[src/rtl/ex_operand_stage_pkg.sv]
// rtl/ex_operand_stage_pkg.sv - shared CPU constants, forwarding encoding and ID/EX register layout
package ex_operand_stage_pkg;

  localparam logic [4:0] ALU_AND = 5'd0;
  localparam logic [4:0] ALU_OR  = 5'd1;
  localparam logic [4:0] ALU_ADD = 5'd2;
  localparam logic [4:0] ALU_SUB = 5'd6;
  localparam logic [4:0] ALU_SLL = 5'd8;
  localparam logic [4:0] ALU_SRA = 5'd9;

  typedef enum logic [1:0] {
    FWD_REG = 2'd0,
    FWD_WB  = 2'd1,
    FWD_EXM = 2'd2
  } fwd_sel_t;

  typedef struct packed {
    logic        valid;
    logic [4:0]  rs;
    logic [4:0]  rt;
    logic [4:0]  rd;
    logic [4:0]  alu_control;
    logic        alu_src_imm;
    logic        is_shift;
    logic        reg_write;
    logic        mem_read;
    logic        mem_write;
    logic [31:0] rs_val;
    logic [31:0] rt_val;
    logic [31:0] imm;
    logic [4:0]  shamt;
  } idex_t;

  function automatic idex_t idex_bubble();
    idex_t b;
    b = '0;
    b.alu_control = ALU_ADD;
    return b;
  endfunction

endpackage

[src/rtl/ex_operand_stage_forward_unit.sv]
// rtl/ex_operand_stage_forward_unit.sv - forwarding priority select for one operand
module forward_unit
  import ex_operand_stage_pkg::*;
(
  input  logic [4:0]  reg_num,
  input  logic [31:0] reg_val,
  input  logic        exm_reg_write,
  input  logic [4:0]  exm_rd,
  input  logic [31:0] exm_result,
  input  logic        wb_reg_write,
  input  logic [4:0]  wb_rd,
  input  logic [31:0] wb_result,
  output logic [31:0] value
);

  fwd_sel_t sel;

  // EX/MEM is the younger producer, so it beats MEM/WB; r0 is hardwired zero
  always_comb begin
    sel = FWD_REG;
    if (reg_num != 5'd0 && exm_reg_write && exm_rd == reg_num)
      sel = FWD_EXM;
    else if (reg_num != 5'd0 && wb_reg_write && wb_rd == reg_num)
      sel = FWD_WB;
  end

  always_comb begin
    case (sel)
      FWD_EXM: value = exm_result;
      FWD_WB:  value = wb_result;
      default: value = reg_val;
    endcase
  end

endmodule

[src/rtl/ex_operand_stage.sv]
// rtl/ex_operand_stage.sv - ID/EX pipeline register with operand forwarding and load-use detect
module ex_operand_stage
  import ex_operand_stage_pkg::*;
(
  input  logic               clk,
  input  logic               reset_n,
  input  logic               id_valid,
  input  logic [31:0]        id_rs_val,
  input  logic [31:0]        id_rt_val,
  input  logic [31:0]        id_imm,
  input  logic [4:0]         id_shamt,
  input  logic [4:0]         id_rs,
  input  logic [4:0]         id_rt,
  input  logic [4:0]         id_rd,
  input  logic [4:0]         id_alu_control,
  input  logic               id_alu_src_imm,
  input  logic               id_is_shift,
  input  logic               id_reg_write,
  input  logic               id_mem_read,
  input  logic               id_mem_write,
  input  logic               stall,
  input  logic               flush,
  input  logic               exm_reg_write,
  input  logic [4:0]         exm_rd,
  input  logic [31:0]        exm_result,
  input  logic               wb_reg_write,
  input  logic [4:0]         wb_rd,
  input  logic [31:0]        wb_result,
  output logic signed [31:0] src_a,
  output logic signed [31:0] src_b,
  output logic [4:0]         sig_alu_control,
  output logic               ex_valid,
  output logic [4:0]         ex_rd,
  output logic               ex_reg_write,
  output logic               ex_mem_read,
  output logic               ex_mem_write,
  output logic [31:0]        ex_store_data,
  output logic               load_use_hazard
);

  idex_t r;
  idex_t d;
  logic [31:0] fwd_rs;
  logic [31:0] fwd_rt;

  // An invalid decode slot is loaded as a full bubble so nothing stale leaks downstream
  always_comb begin
    d = r;
    if (flush) begin
      d = idex_bubble();
    end else if (!stall) begin
      if (id_valid) begin
        d.valid       = 1'b1;
        d.rs          = id_rs;
        d.rt          = id_rt;
        d.rd          = id_rd;
        d.alu_control = id_alu_control;
        d.alu_src_imm = id_alu_src_imm;
        d.is_shift    = id_is_shift;
        d.reg_write   = id_reg_write;
        d.mem_read    = id_mem_read;
        d.mem_write   = id_mem_write;
        d.rs_val      = id_rs_val;
        d.rt_val      = id_rt_val;
        d.imm         = id_imm;
        d.shamt       = id_shamt;
      end else begin
        d = idex_bubble();
      end
    end
  end

  always_ff @(posedge clk or negedge reset_n) begin
    if (!reset_n) r <= idex_bubble();
    else          r <= d;
  end

  forward_unit u_fwd_rs (
    .reg_num(r.rs), .reg_val(r.rs_val),
    .exm_reg_write(exm_reg_write), .exm_rd(exm_rd), .exm_result(exm_result),
    .wb_reg_write(wb_reg_write), .wb_rd(wb_rd), .wb_result(wb_result),
    .value(fwd_rs)
  );

  forward_unit u_fwd_rt (
    .reg_num(r.rt), .reg_val(r.rt_val),
    .exm_reg_write(exm_reg_write), .exm_rd(exm_rd), .exm_result(exm_result),
    .wb_reg_write(wb_reg_write), .wb_rd(wb_rd), .wb_result(wb_result),
    .value(fwd_rt)
  );

  // Shifts take the value to shift from rt and the amount from shamt
  always_comb begin
    src_a = r.is_shift ? fwd_rt : fwd_rs;
    if (r.is_shift)         src_b = {27'b0, r.shamt};
    else if (r.alu_src_imm) src_b = r.imm;
    else                    src_b = fwd_rt;
  end

  assign sig_alu_control = r.alu_control;
  assign ex_valid        = r.valid;
  assign ex_rd           = r.rd;
  assign ex_reg_write    = r.reg_write;
  assign ex_mem_read     = r.mem_read;
  assign ex_mem_write    = r.mem_write;
  assign ex_store_data   = fwd_rt;

  assign load_use_hazard = r.valid && r.mem_read && (r.rd != 5'd0) &&
                           ((r.rd == id_rs) || (r.rd == id_rt)) && id_valid;

endmodule

[config.mk]
export PLATFORM = asap7
export DESIGN_NAME = ex_operand_stage
export DESIGN_NICKNAME = d
export VERILOG_FILES = /design/src/rtl/ex_operand_stage_pkg.sv /design/src/rtl/ex_operand_stage_forward_unit.sv /design/src/rtl/ex_operand_stage.sv
export SDC_FILE = /design/constraint.sdc
export NUM_CORES = 1
export LEC_CHECK = 0
export ABC_AREA = 0
export BUFFER_PORTS_ARGS = -buffer_cell BUFx2_ASAP7_75t_R
export CORE_MARGIN = 0.5
export CORE_UTILIZATION = 53
export CORNER = TC
export DETAILED_ROUTE_END_ITERATION = 10
export PLACE_DENSITY = 0.91
export SLEW_MARGIN = 20
export SYNTH_ARGS = -nofsm -noshare
export SYNTH_HDL_FRONTEND = slang
export SYNTH_SLANG_ARGS = --single-unit
[constraint.sdc]
# times in ps, capacitances in fF
create_clock -name clk -period 525 [get_ports clk]
set_input_delay 105 -clock clk [delete_from_list [all_inputs] [get_ports clk]]
set_output_delay 105 -clock clk [all_outputs]
set_load 5 [all_outputs]
* Word-level counts from Yosys, hierarchy flattened *
Cells that the tools add are included.

operators by class
  add/sub/neg operators = 0
  $mul = 0
  divide/modulo/power cells = 0
  order comparisons = 0
  equality and inequality tests = 11
  shift-type cells = 0
  muxes and demuxes = 12
  bitwise logic cells = 0
  reductions and logical operators = 16

operators with widths
  cell                number
  $mux 127            3
  $pmux 32 s2         2
  $mux 32             3
  $eq 5x5->1          6
  $reduce_bool 5->1   3
  $logic_and 1x1->1   12
  $eq 2x1->1 const B  2
  $eq 2x2->1 const B  2
  $mux 2              2
  $mux 1              2
  $ne 2x1->1 const B  1
  $logic_or 1x1->1    1

storage, ports and cells
  flip-flop bits (word level) = 127
  latch bits = 0
  RAM bits = 0
  ROM bits = 0
  memories kept = 0

* Longest topological paths before layout *
Gate-level depths: netlist of the first run.

  depth after elaboration = 9
  gate-level depth with buffers = 8
  mapped depth without buffers = 5

* By module *
Synthesis of the first run repeated with hierarchy kept, for this count alone.

second synthesis, totals
  cell total of the unflattened synthesis = 946
  area, all modules = 132.080 um^2

by module, submodules not included
  module            times used  cells an instance  area an instance (um^2)
  ex_operand_stage  1           604                90.119
  forward_unit      2           171                20.981

* Worst setup path before layout of the first run *
No wires, ideal clock.

  kind = input port to output port
  from = input port wb_reg_write
  to = output port src_a[25]
  arrival time = 321.9 ps
  slack = 98.1 ps
  cell stages on the path = 8
  buffers on the path = 3
  cells stage by stage = BUFx2 -> OAI21x1 -> AO21x1 -> BUFx2 -> BUFx2 -> OR3x1 -> AO21x1 -> AO32x1

between the ends
  word-level cells in the longest chain between the ends = 7
  elaborated cells on any way between the ends = 15
  those cells by class = eq/ne: 4; mux: 7; reduce/logical: 4

RTL lines
  item                                      line                                 RTL
  from (decl)                               ex_operand_stage.sv:26               input logic wb_reg_write,
  $logic_and 1x1->1 (2 in a row)            ex_operand_stage_forward_unit.sv:23  else if (reg_num != 5'd0 && wb_reg_write && wb_rd == reg_num)
  $mux 1                                    ex_operand_stage_forward_unit.sv:23
  $mux 2                                    ex_operand_stage_forward_unit.sv:21  if (reg_num != 5'd0 && exm_reg_write && exm_rd == reg_num)
  $eq 2x1->1 or $eq 2x2->1 (tied branches)  ex_operand_stage_forward_unit.sv:28  case (sel)
  $pmux 32 s2                               ex_operand_stage_forward_unit.sv:28
  $mux 32 (*)                               ex_operand_stage.sv:94               src_a = r.is_shift ? fwd_rt : fwd_rs;
  to (decl)                                 ex_operand_stage.sv:29               output logic signed [31:0] src_a,

Mark *: on every way between the ends. The rest lies on a longest branch, timed or not.

* Worst setup path after layout of the first run *
  from = register r[118] (netlist bit)
  to = output port src_b[4]

between the ends
  word-level cells in the longest chain between the ends = 9
  elaborated cells on any way between the ends = 14
  those cells by class = eq/ne: 4; mux: 5; reduce/logical: 5

RTL lines
  item                                      line                                                                      RTL
  from (decl)                               ex_operand_stage.sv:41                                                    idex_t r;
  from (signal assigned)                    ex_operand_stage.sv:74                                                    if (!reset_n) r <= idex_bubble();
  $reduce_bool 5->1                         ex_operand_stage_forward_unit.sv:21, ex_operand_stage_forward_unit.sv:23
  $logic_and 1x1->1 (2 in a row)            ex_operand_stage_forward_unit.sv:23
  $mux 1                                    ex_operand_stage_forward_unit.sv:23
  $mux 2 (*)                                ex_operand_stage_forward_unit.sv:21
  $eq 2x1->1 or $eq 2x2->1 (tied branches)  ex_operand_stage_forward_unit.sv:28
  $pmux 32 s2 (*)                           ex_operand_stage_forward_unit.sv:28
  $mux 32 (*)                               ex_operand_stage.sv:96                                                    else if (r.alu_src_imm) src_b = r.imm;
  $mux 32 (*)                               ex_operand_stage.sv:95                                                    if (r.is_shift) src_b = {27'b0, r.shamt};
  to (decl)                                 ex_operand_stage.sv:30                                                    output logic signed [31:0] src_b,

Marks and branches as above.

==> results.txt, run 1 <==
----------------------------------------------------
[STA]
  Rel. slew slack ... 3.903%
  Worst clock skew ... 0 ps
  Unrepaired setup endpoints after global routing ... true
  Max frequency ... around 1.9 GHz
  Pin slew with the least headroom to its limit ... 307.5 ps
  Shortest clock period the worst path allows after layout ... 524.9 ps
  Final hold violation count ... 0
  Max Slew Vio Count ... 0
  Fraction of the cycle the final worst path needs ... between 90% and 100%
  Number of endpoints failing setup at the final stage ... 0

[Critical path]
  Highest cell delay on the worst timing path ... between 60 and 70 ps
  Most frequent cell on the critical path ... BUFx6f
  Kind of cell adding the most delay to the critical path ... simple AND/OR/NAND/NOR gates
  Type of origin of the critical path ... register
  Endpoint required time on the critical path ... 420 ps
  Maximum net fanout on the critical path ... 8
  Buf+Inv Stages, Crit Path ... 4
  Worst path cell trace ... BUFx3, XNOR2x1, OR5x2, BUFx6f, BUFx12f, OR3x1, AND2x2, AO221x2, BUFx6f
  Crit path capture type ... primary output
  Class of the most critical setup path ... reg -> out
  Critical Path Slowest Stage Cell ... DFFASRHQNx1
  Signal arrival time at the worst endpoint ... around 420 ps

[Pwr]
  Static leakage ... between 100 and 150 nW
  Power per Cell Area ... roughly 4300 nW/um^2
  Maximum ir drop on the vdd rail ... 2.119 mV
  Final Power ... about 0.67 mW

[Cells and area]
  Number of cells in the finished layout apart from fillers ... around 1.4k
  Layout cell share with drive strength beyond 1 ... approximately two fifths
  Antenna diode count ... 0
  Count of filler cells inserted in the layout ... slightly above 1k
  Post-layout net count ... around 1.5k
  Area Overhead vs Synth ... 30.48%

[Synthesis]
  Synthesized flop and latch total ... about 130
  YS warnings ... 1
  Share of synthesized cell area in full adder, half adder and majority cells ... 0%
  Proportion of synthesized flip-flops having asynchronous set or reset ... between 90% and 100%
  Post-synthesis compound-gate area fraction ... 31.89%
  Largest family of logic cells by synthesized area ... compound AO/OA/AOI/OAI gates
  Gate count of the mapped netlist ... approximately 880
  Xor and xnor area share after synthesis ... between 3 and 4%
  Post-synthesis share of cell area spent on and, or, nand and nor gates ... about 12%
  Sequential element share of the synthesized area ... 40.11%
  Main synth FF type ... DFFASRHQNx1
  Average instance area after synthesis ... approximately 0.14 sq um
  Number of distinct library cell variants in the gate-level netlist after synthesis ... 41
  Summed instance area of the synthesized netlist ... 120.0 sq um

[Detailed routing]
  Count of vias placed by the detailed router ... ~12k
  Number of routed nets with antenna violations ... 0
  DRT iter0 DRCs ... 395
  Final Routed Wirelength ... between 3000 and 4000 um
  Drc violations ... 0
  Detailed-router iteration count before antenna repair ... 7
  Routed wire per std cell ... 2.713 um
  Ratio of routed vias to standard cells ... 8.425

[Floorplan]
  Top-Level Pins ... roughly 320
  Vertical die dimension ... about 16 um
  Floorplan core area ... 222.1 sq um
  Die area ... roughly 260 sq um
  Number of standard-cell rows in the floorplan ... 55
  Effective utilization at floorplan ... roughly 54%
  Die width ... 16.05 um

[Placed design]
  Number of port buffers ... around 320
  DPL Wire Length ... approximately 2400 um
  Count of placed standard cells including taps ... between 1k and 1.5k
  RePlAce Congestion ... 0.5837

[GRT]
  Overflow left after global routing ... 0
  Wire length of the first global-routing pass ... 5599 um
  Gr usage total ... 16.93%
  Via count of the first global-routing pass ... about 11k
  Largest net degree at the start of global routing ... around 130

[CTS]
  Post-CTS Hold Fix Bufs ... 0
  Buffer depth of the longest clock path ... 2
  CTS Sinks ... between 100 and 150
  Worst-path clk slew ... roughly 17 ps
  Clock root cell ... BUFx4
  Clock tree from TritonCTS ... done
  Insertion delay to the later sink of the worst-skew pair ... 84 ps
  Number of buffers created by CTS ... 17
  H-tree levels ... 4

[Min path]
  Hold/Removal Path Class ... in -> reg

[Status]
  Run status ... complete, no violations

[Run]
  Max-cap viol count ... 0

----------------------------------------------------
-- cell type report --
class	count	area, sq um	share of cell area [%]
clock inverters	11	1.006	0.6424
tie cells	127	5.555	3.547
flip-flops and latches	127	48.14	30.74
clock buffers	21	3.966	2.532
multi-input cells	515	57.47	36.70
well taps	110	3.208	2.048
inverters	131	5.745	3.668
repair buffers	374	31.51	20.12
-- per-stage QoR --
| step | area (sq um) | setup WS [ps] | hold WS, ps | TNS, ps | utilization (%) |
|---|---|---|---|---|---|
| after floorplan | 125.5 | 98.06 | 55.01 | 0 | - |
| after global placement | 145.2 | 43.00 | 56.73 | 0 | 65.39 |
| after detailed placement | 145.2 | 41.78 | 58.47 | 0 | 65.39 |
| after CTS | 153.9 | -1.288 | 38.26 | -3.235 | 69.27 |
| after global routing | 156.6 | -8.640 | 34.05 | -113.8 | 70.50 |
| final | 156.6 | 0.07350 | 39.20 | 0 | 70.50 |
-- layout by cell type, fill, tap and decap left out, drive strengths merged, types with 3 or more instances in the layout --
master / instances
AND3: 35
OAI21: 33
XOR2: 6
OA21: 32
NAND2: 4
AND2: 41
OR3: 63
AO21: 38
AO32: 182
AO221: 32
XNOR2: 20
DFFASRHQN: 127
NOR2: 3
INV: 142
TIEHI: 127
OR5: 4
AND4: 3
BUF: 395
AND5: 3
AO22: 5
-- synth_stat cells, types with 2 or more instances --
master	n	area, sq um
AO21x2	4	0.4082
AND3x1	35	3.062
BUFx3	6	0.5249
AO21x1	34	2.974
AND5x1	2	0.2333
AO32x2	14	1.837
OR5x1	3	0.3499
AND4x1	3	0.3062
DFFASRHQNx1	127	48.14
AO221x1	31	4.520
AOI21x1	2	0.2333
BUFx2	91	6.634
XNOR2x1	7	1.225
BUFx12f	3	0.7873
BUFx4	2	0.2041
OAI21x1	33	3.849
XOR2x2	6	0.9623
XNOR2x2	13	2.085
AND2x2	41	3.587
INVx1	131	5.730
AO32x1	168	19.60
OA21x2	32	3.266
OR3x1	63	5.511
BUFx6f	5	0.7290
NOR3x1	2	0.3208
NAND2x1	4	0.3499
AO22x1	4	0.5249
OA22x2	2	0.2916
-- routing by layer --
layer / up-vias / routed length (um) / GRT usage [%] / part of all wire [%]
M7: - / 0 / 0 / 0
M6: 0 / 0 / 0 / 0
M5: 0 / 181 / 5.066 / 4.7
M4: 262 / 781 / 7.266 / 20
M3: 1592 / 1861 / 33.79 / 48
M2: 6073 / 1016 / 37.15 / 26
M1: 4003 / - / - / -
-- flip-flops by register name (all words and copies together) (netlist names) --
| signal | flops |
|---|---|
| ex_mem_read | 1 |
| ex_mem_write | 1 |
| ex_rd | 5 |
| ex_reg_write | 1 |
| ex_valid | 1 |
| r | 113 |
| sig_alu_control | 5 |
-- kinds of logic (layout without fill, tap and decap cells) --
group / Yosys count / after routing
DFF: 127 / 127
xor gates and xnor gates: 26 / 26
other: 1 / 127
and+or+nand+nor: 159 / 160
buffers and inverters: 239 / 537
AOI/OAI and AO/OA: 329 / 329
-- final timing paths --
kind | start | to | slack [ps] | depth (start not counted)
worst max-delay path | r[118] | src_b[4] | 0.07 | 9
worst min-delay path | id_rs_val[24] | r[93] | 39 | 2
worst max register to register | r[104] | r[104] | 286 | 3
worst min register to register | sig_alu_control[1] | sig_alu_control[1] | 59 | 1
max in group asynchronous | reset_n | r[97] | 327 | 2
min in group asynchronous | reset_n | r[35] | 42 | 1
-- report_power, final --
| part | internal [mW] | switching [mW] | leakage, nW |
|---|---|---|---|
| registers | 0.187 | 0.00646 | 18.8 |
| clock network | 0.164 | 0.130 | 7.02 |
| logic | 0.0810 | 0.104 | 108 |
-- what timing repair did --
| item | CTS | global route |
|---|---|---|
| pin swaps | 8 | 24 |
| endpoints found under the setup margin | 83 | 95 |
| resized for setup | 57 | 53 |
| cloned | 4 | 4 |
| setup buffers | 17 | 15 |
Power figures use the tool's default switching activity.
==> run 2, diff against run 1 <==
Settings changed: PLACE_DENSITY 0.91 to 0.9.
==> run 2 against run 1 <==
Hold slack worse by 20 ps. Global-route usage is 0.27 points lower. Largest power group unchanged. Clock power hardly changed. The flow now finishes with violations (negative setup slack). Power hardly changed. Worst setup slack worse by 6.1 ps. Final cell count is 1.3% lower.
==> results.txt, run 2 (synthesized netlist as in run 1, its figures left out) <==
----------------------------------------------------
[Status]
  Run status ... finished, violations left
  Failing checks ... negative setup slack

[Floorplan]
  Effective utilization at floorplan ... between 50% and 60%
  Top-Level Pins ... between 300 and 400
  Die width ... between 15 and 20 um
  Die area ... roughly 260 sq um
  Vertical die dimension ... 16.05 um
  Number of standard-cell rows in the floorplan ... 55
  Floorplan core area ... between 200 and 250 sq um

[STA]
  Worst Setup Slack, final ... -6.074 ps
  Pin slew with the least headroom to its limit ... 245.2 ps
  Max frequency ... around 1.9 GHz
  Max Slew Vio Count ... 0
  Unrepaired setup endpoints after global routing ... true
  Final hold violation count ... 0
  Number of endpoints failing setup at the final stage ... 4
  Rel. slew slack ... approximately a quarter
  Fraction of the cycle the final worst path needs ... 101.2%
  Worst clock skew ... 0 ps
  Shortest clock period the worst path allows after layout ... ~530 ps

[Placed design]
  Number of port buffers ... 317
  Post-place instance area ... approximately 150 sq um
  RePlAce Congestion ... ~0.61
  Pre-CTS setup slack ... approximately 38 ps
  DPL Wire Length ... between 2000 and 2500 um

[GRT]
  Gr usage total ... between 15 and 20%
  Overflow left after global routing ... 0
  Wire length of the first global-routing pass ... between 5000 and 6000 um
  Largest net degree at the start of global routing ... just under 90
  Via count of the first global-routing pass ... 10.64k

[CTS]
  Clock tree from TritonCTS ... done
  CTS Sinks ... about 130
  Buffer depth of the longest clock path ... 2
  H-tree levels ... 4
  Clock root cell ... BUFx4
  Insertion delay to the later sink of the worst-skew pair ... ~83 ps
  Post-CTS Hold Fix Bufs ... 0
  Worst-path clk slew ... roughly 16 ps
  Number of buffers created by CTS ... 17

[Pwr]
  Power per Cell Area ... ~4300 nW/um^2
  Static leakage ... roughly 130 nW
  Maximum ir drop on the vdd rail ... about 2.1 mV

[Cells and area]
  Utilization after layout ... 69.75%
  Post-layout net count ... 1,481
  Final non-filler cell area ... 154.9 sq um
  Most common cell after layout, fill and taps aside ... BUFx2
  Flip-flop count of the largest register, all copies and words added ... ~110
  Register bank with the most flops ... r
  Layout cell share with drive strength beyond 1 ... 39.70%
  Area Overhead vs Synth ... 29.09%
  Antenna diode count ... 0
  Commonest non-fill, non-tap cells in the layout ... 248 x BUFx2, 168 x AO32x1, 130 x INVx1, 127 x DFFASRHQNx1, 127 x TIEHIx1

[Critical path]
  Type of origin of the critical path ... register
  Maximum net fanout on the critical path ... 38
  Crit path capture type ... primary output
  Endpoint required time on the critical path ... approximately 420 ps
  Signal arrival time at the worst endpoint ... approximately 430 ps
  Class of the most critical setup path ... reg -> out

[Detailed routing]
  Number of routed nets with antenna violations ... 0
  Detailed-router iteration count before antenna repair ... 5
  M3 Wirelength ... 1727 um
  Routed wire per std cell ... 2.674 um
  DRT iter0 DRCs ... around 420
  Count of vias placed by the detailed router ... roughly 12k
  Final Routed Wirelength ... 3736 um
  M4 wire len ... approximately 720 um
  Ratio of routed vias to standard cells ... 8.472
  Drc violations ... 0
  Total routed wire length on the M2 layer ... between 1000 and 1500 um

[Run]
  Max-cap viol count ... 0

[Min path]
  Hold/Removal Path Class ... in -> async

----------------------------------------------------
==> run 2: metrics by stage <==
step / power [mW] / cells / hold WS (ps) / TNS [ps]
2_1_floorplan: 0.3120 / 1007 / 55.01 / 0
3_3_place_gp: 0.3658 / 1347 / 56.98 / 0
3_5_place_dp: 0.3670 / 1347 / 57.66 / 0
4_1_cts: 0.6610 / 1390 / 38.27 / -3.110
5_1_grt: 0.6874 / 1397 / 16.57 / -514.8
6_report: 0.6727 / 1397 / 19.69 / -7.881
==> run 2: critical path: stages (launching register included) <==
cell and delay [ps]:
DFFASRHQNx1 80, AND5x1 40, OR5x1 47, BUFx10 37
OR3x1 37, AO21x1 24, AO32x2 36, BUFx3 25
==> run 2: what timing repair did <==
item	4_1_cts	5_1_grt
setup endpoints to repair	85	80
setup buffers	8	4
hold endpoints to repair	0	0
cloned	3	1
pin swaps	4	42
gates resized for setup	14	102
==> run 2: area by class of cell <==
| cell class | instances | area (sq um) |
|---|---|---|
| fill | 1050 | 67.18 |
| multi-input combinational | 517 | 57.68 |
| sequential | 127 | 48.14 |
| timing repair buffer | 353 | 29.63 |
| inverter | 131 | 5.745 |
| tie | 127 | 5.555 |
| clock buffer | 21 | 3.995 |
| tap | 110 | 3.208 |
| clock inverter | 11 | 0.9914 |
==> run 2: where the power goes <==
part	internal (mW)	leakage [nW]	switching, mW
logic	0.0811	103	0.103
clock network	0.166	7.06	0.129
registers	0.187	18.8	0.00667
==> run 2: metal layers <==
layer	vias up	track usage, %	part of all wire (%)
M7	-	0	0
M6	2	0	0.080
M5	4	6.775	6.7
M4	288	7.236	19
M3	1553	31.63	46
M2	6021	36.89	28
M1	3967	-	-
==> run 2: path summary, 6_finish.rpt <==
path	slack, ps	start	to	depth (start not counted)
worst max-delay path	-6	r[123]	src_a[15]	7
worst min-delay path	20	reset_n	ex_rd[4]	1
worst min register to register	58	sig_alu_control[1]	sig_alu_control[1]	1
max in group asynchronous	402	reset_n	r[52]	3
min in group clk	39	id_rs_val[27]	r[96]	2
worst max register to register	300	r[104]	r[104]	2
==> run 3, diff against run 2 <==
--- a/constraint.sdc
+++ b/constraint.sdc
@@ -4,2 +4,2 @@
 set_output_delay 105 -clock clk [all_outputs]
-set_load 5 [all_outputs]
+set_load 10 [all_outputs]
==> run 3 against run 2 <==
The run still ends with negative setup slack unresolved. First-iteration DRC count up 12%. Register-to-register slack got worse by 62 ps. Final cell count rose by 2.0%. Sequential power about the same. Non-clock buffer count rose by 30. Power increased by 7.1%. Sequential cell count unchanged. Combinational power up 22%. Clock-buffer cell count is 1 lower.
==> results.txt, run 3 (synthesized netlist as in run 1, its figures left out) <==
----------------------------------------------------
[Detailed routing]
  Drc violations ... 0
  Routed wire per std cell ... between 2 and 3 um
  DRT iter0 DRCs ... between 400 and 500
  Total routed wire length on the M2 layer ... about 1100 um
  Final Routed Wirelength ... slightly below 4000 um
  M4 wire len ... 751 um
  Number of routed nets with antenna violations ... 0
  Ratio of routed vias to standard cells ... ~8.5
  M3 Wirelength ... approximately 1900 um
  Detailed-router iteration count before antenna repair ... 5
  Count of vias placed by the detailed router ... about 12k

[Cells and area]
  Commonest non-fill, non-tap cells in the layout ... 221 x BUFx2, 168 x AO32x1, 130 x INVx1, 127 x DFFASRHQNx1, 127 x TIEHIx1
  Post-layout net count ... about 1.5k
  Antenna diode count ... 0
  Most common cell after layout, fill and taps aside ... BUFx2
  Layout cell share with drive strength beyond 1 ... between 40% and 50%
  Area Overhead vs Synth ... 35.26%
  Register bank with the most flops ... r
  Flip-flop count of the largest register, all copies and words added ... 113
  Count of filler cells inserted in the layout ... slightly below 1k

[GRT]
  Gr usage total ... 16.90%
  Largest net degree at the start of global routing ... about 130
  Via count of the first global-routing pass ... 10.70k
  Wire length of the first global-routing pass ... between 5000 and 6000 um
  Overflow left after global routing ... 0

[Placed design]
  Number of port buffers ... between 300 and 400
  RePlAce Congestion ... between 0.6 and 0.7
  DPL Wire Length ... around 2500 um

[Floorplan]
  Die area ... about 260 sq um
  Top-Level Pins ... between 300 and 400
  Effective utilization at floorplan ... 54.03%
  Floorplan core area ... about 220 sq um
  Die width ... 16.05 um
  Vertical die dimension ... approximately 16 um
  Number of standard-cell rows in the floorplan ... between 50 and 60

[Critical path]
  Class of the most critical setup path ... reg -> out
  Maximum net fanout on the critical path ... 7
  Crit path capture type ... primary output
  Endpoint required time on the critical path ... between 400 and 500 ps
  Type of origin of the critical path ... register
  Signal arrival time at the worst endpoint ... between 400 and 500 ps

[CTS]
  Post-CTS Hold Fix Bufs ... 0
  CTS Sinks ... around 130
  H-tree levels ... 4
  Buffer depth of the longest clock path ... 2
  Clock root cell ... BUFx4
  Worst-path clk slew ... approximately 16 ps
  Clock tree from TritonCTS ... done
  Insertion delay to the later sink of the worst-skew pair ... about 83 ps
  Number of buffers created by CTS ... 17

[STA]
  Final hold violation count ... 0
  Shortest clock period the worst path allows after layout ... 535.7 ps
  Max frequency ... approximately 1.9 GHz
  Max Slew Vio Count ... 0
  Fraction of the cycle the final worst path needs ... 102.0%
  Setup TNS ... -120.9 ps
  Worst clock skew ... 0 ps
  Pin slew with the least headroom to its limit ... 239.5 ps
  Number of endpoints failing setup at the final stage ... 25
  Unrepaired setup endpoints after global routing ... true
  Worst Setup Slack, final ... -10.69 ps
  Rel. slew slack ... about a quarter

[Pwr]
  Static leakage ... between 100 and 150 nW
  Power per Cell Area ... 4436 nW/um^2
  Final Power ... 0.7202 mW
  Maximum ir drop on the vdd rail ... ~2.4 mV

[Status]
  Failing checks ... negative setup slack
  Run status ... finished, violations left

[Min path]
  Hold/Removal Path Class ... in -> async

[Run]
  Max-cap viol count ... 0

----------------------------------------------------
## run 3: cell count changes in the layout (fill, tap and decap cells not counted), moves of 3 or more
cell and change:
INVx3 -3, BUFx2 -27, BUFx4f +12, BUFx6f +66
BUFx3 -22
## run 3: layer usage
| metal | share of wire (%) | global-route usage [%] |
|---|---|---|
| M5 | 6.3 | 6.838 |
| M6 | 0.051 | 0 |
| M3 | 48 | 32.61 |
| M2 | 27 | 36.12 |
| M4 | 19 | 7.947 |
| M7 | 0.051 | 0 |
## run 3: path summary, 6_finish.rpt
kind	start	end	slack, ps	depth (start not counted)
setup / recovery	r[123]	src_a[24]	-11	9
hold / removal	reset_n	r[93]	15	1
setup reg to reg	r[104]	r[104]	238	3
hold reg to reg	sig_alu_control[1]	sig_alu_control[1]	60	1
max in group asynchronous	reset_n	r[47]	356	4
min in group clk	id_imm[20]	r[25]	39	2
## run 3: cell type report
| class | instances | area, sq um | area share [%] |
|---|---|---|---|
| Multi-Input combinational cell | 515 | 57.42 | 35.37 |
| Tie cell | 127 | 5.555 | 3.422 |
| Clock buffer | 20 | 3.849 | 2.371 |
| Clock inverter | 12 | 1.443 | 0.8891 |
| Timing Repair Buffer | 383 | 36.99 | 22.78 |
| Tap cell | 110 | 3.208 | 1.976 |
| Inverter | 131 | 5.745 | 3.538 |
| Sequential cell | 127 | 48.14 | 29.65 |
## run 3: per-stage QoR
step                hold WS, ps  instances  worst slack, ps  utilization, %  area (sq um)
global placement          57.21       1351            32.76           65.56         145.6
detailed placement        58.54       1351            30.71           65.56         145.6
finish                    15.43       1425           -10.69           73.09         162.3
global route              10.11       1425           -18.12           73.09         162.3
CTS                       38.17       1403           -2.373           69.68         154.8
floorplan                 55.01       1007            81.42               -         125.5
## run 3: timing repair
item	CTS	global route
pin swaps	6	64
cloned	4	8
gates resized for setup	94	185
setup buffers	16	12
setup endpoints to repair	95	95
## run 3: power breakdown
part	total, mW	leakage, nW	switching, mW	internal, mW
logic	0.224	123	0.132	0.0923
registers	0.194	18.8	0.00670	0.187
clock network	0.302	7.26	0.138	0.165
total	0.720	149	0.276	0.444
## run 3: worst max-delay path, cell delays in order (launching register included)
cell and delay (ps):
DFFASRHQNx1 67, BUFx3 29, XNOR2x1 20, OR5x2 58, BUFx6f 28, BUFx12f 21
OR3x1 27, AO21x1 24, AO32x2 41, BUFx6f 25
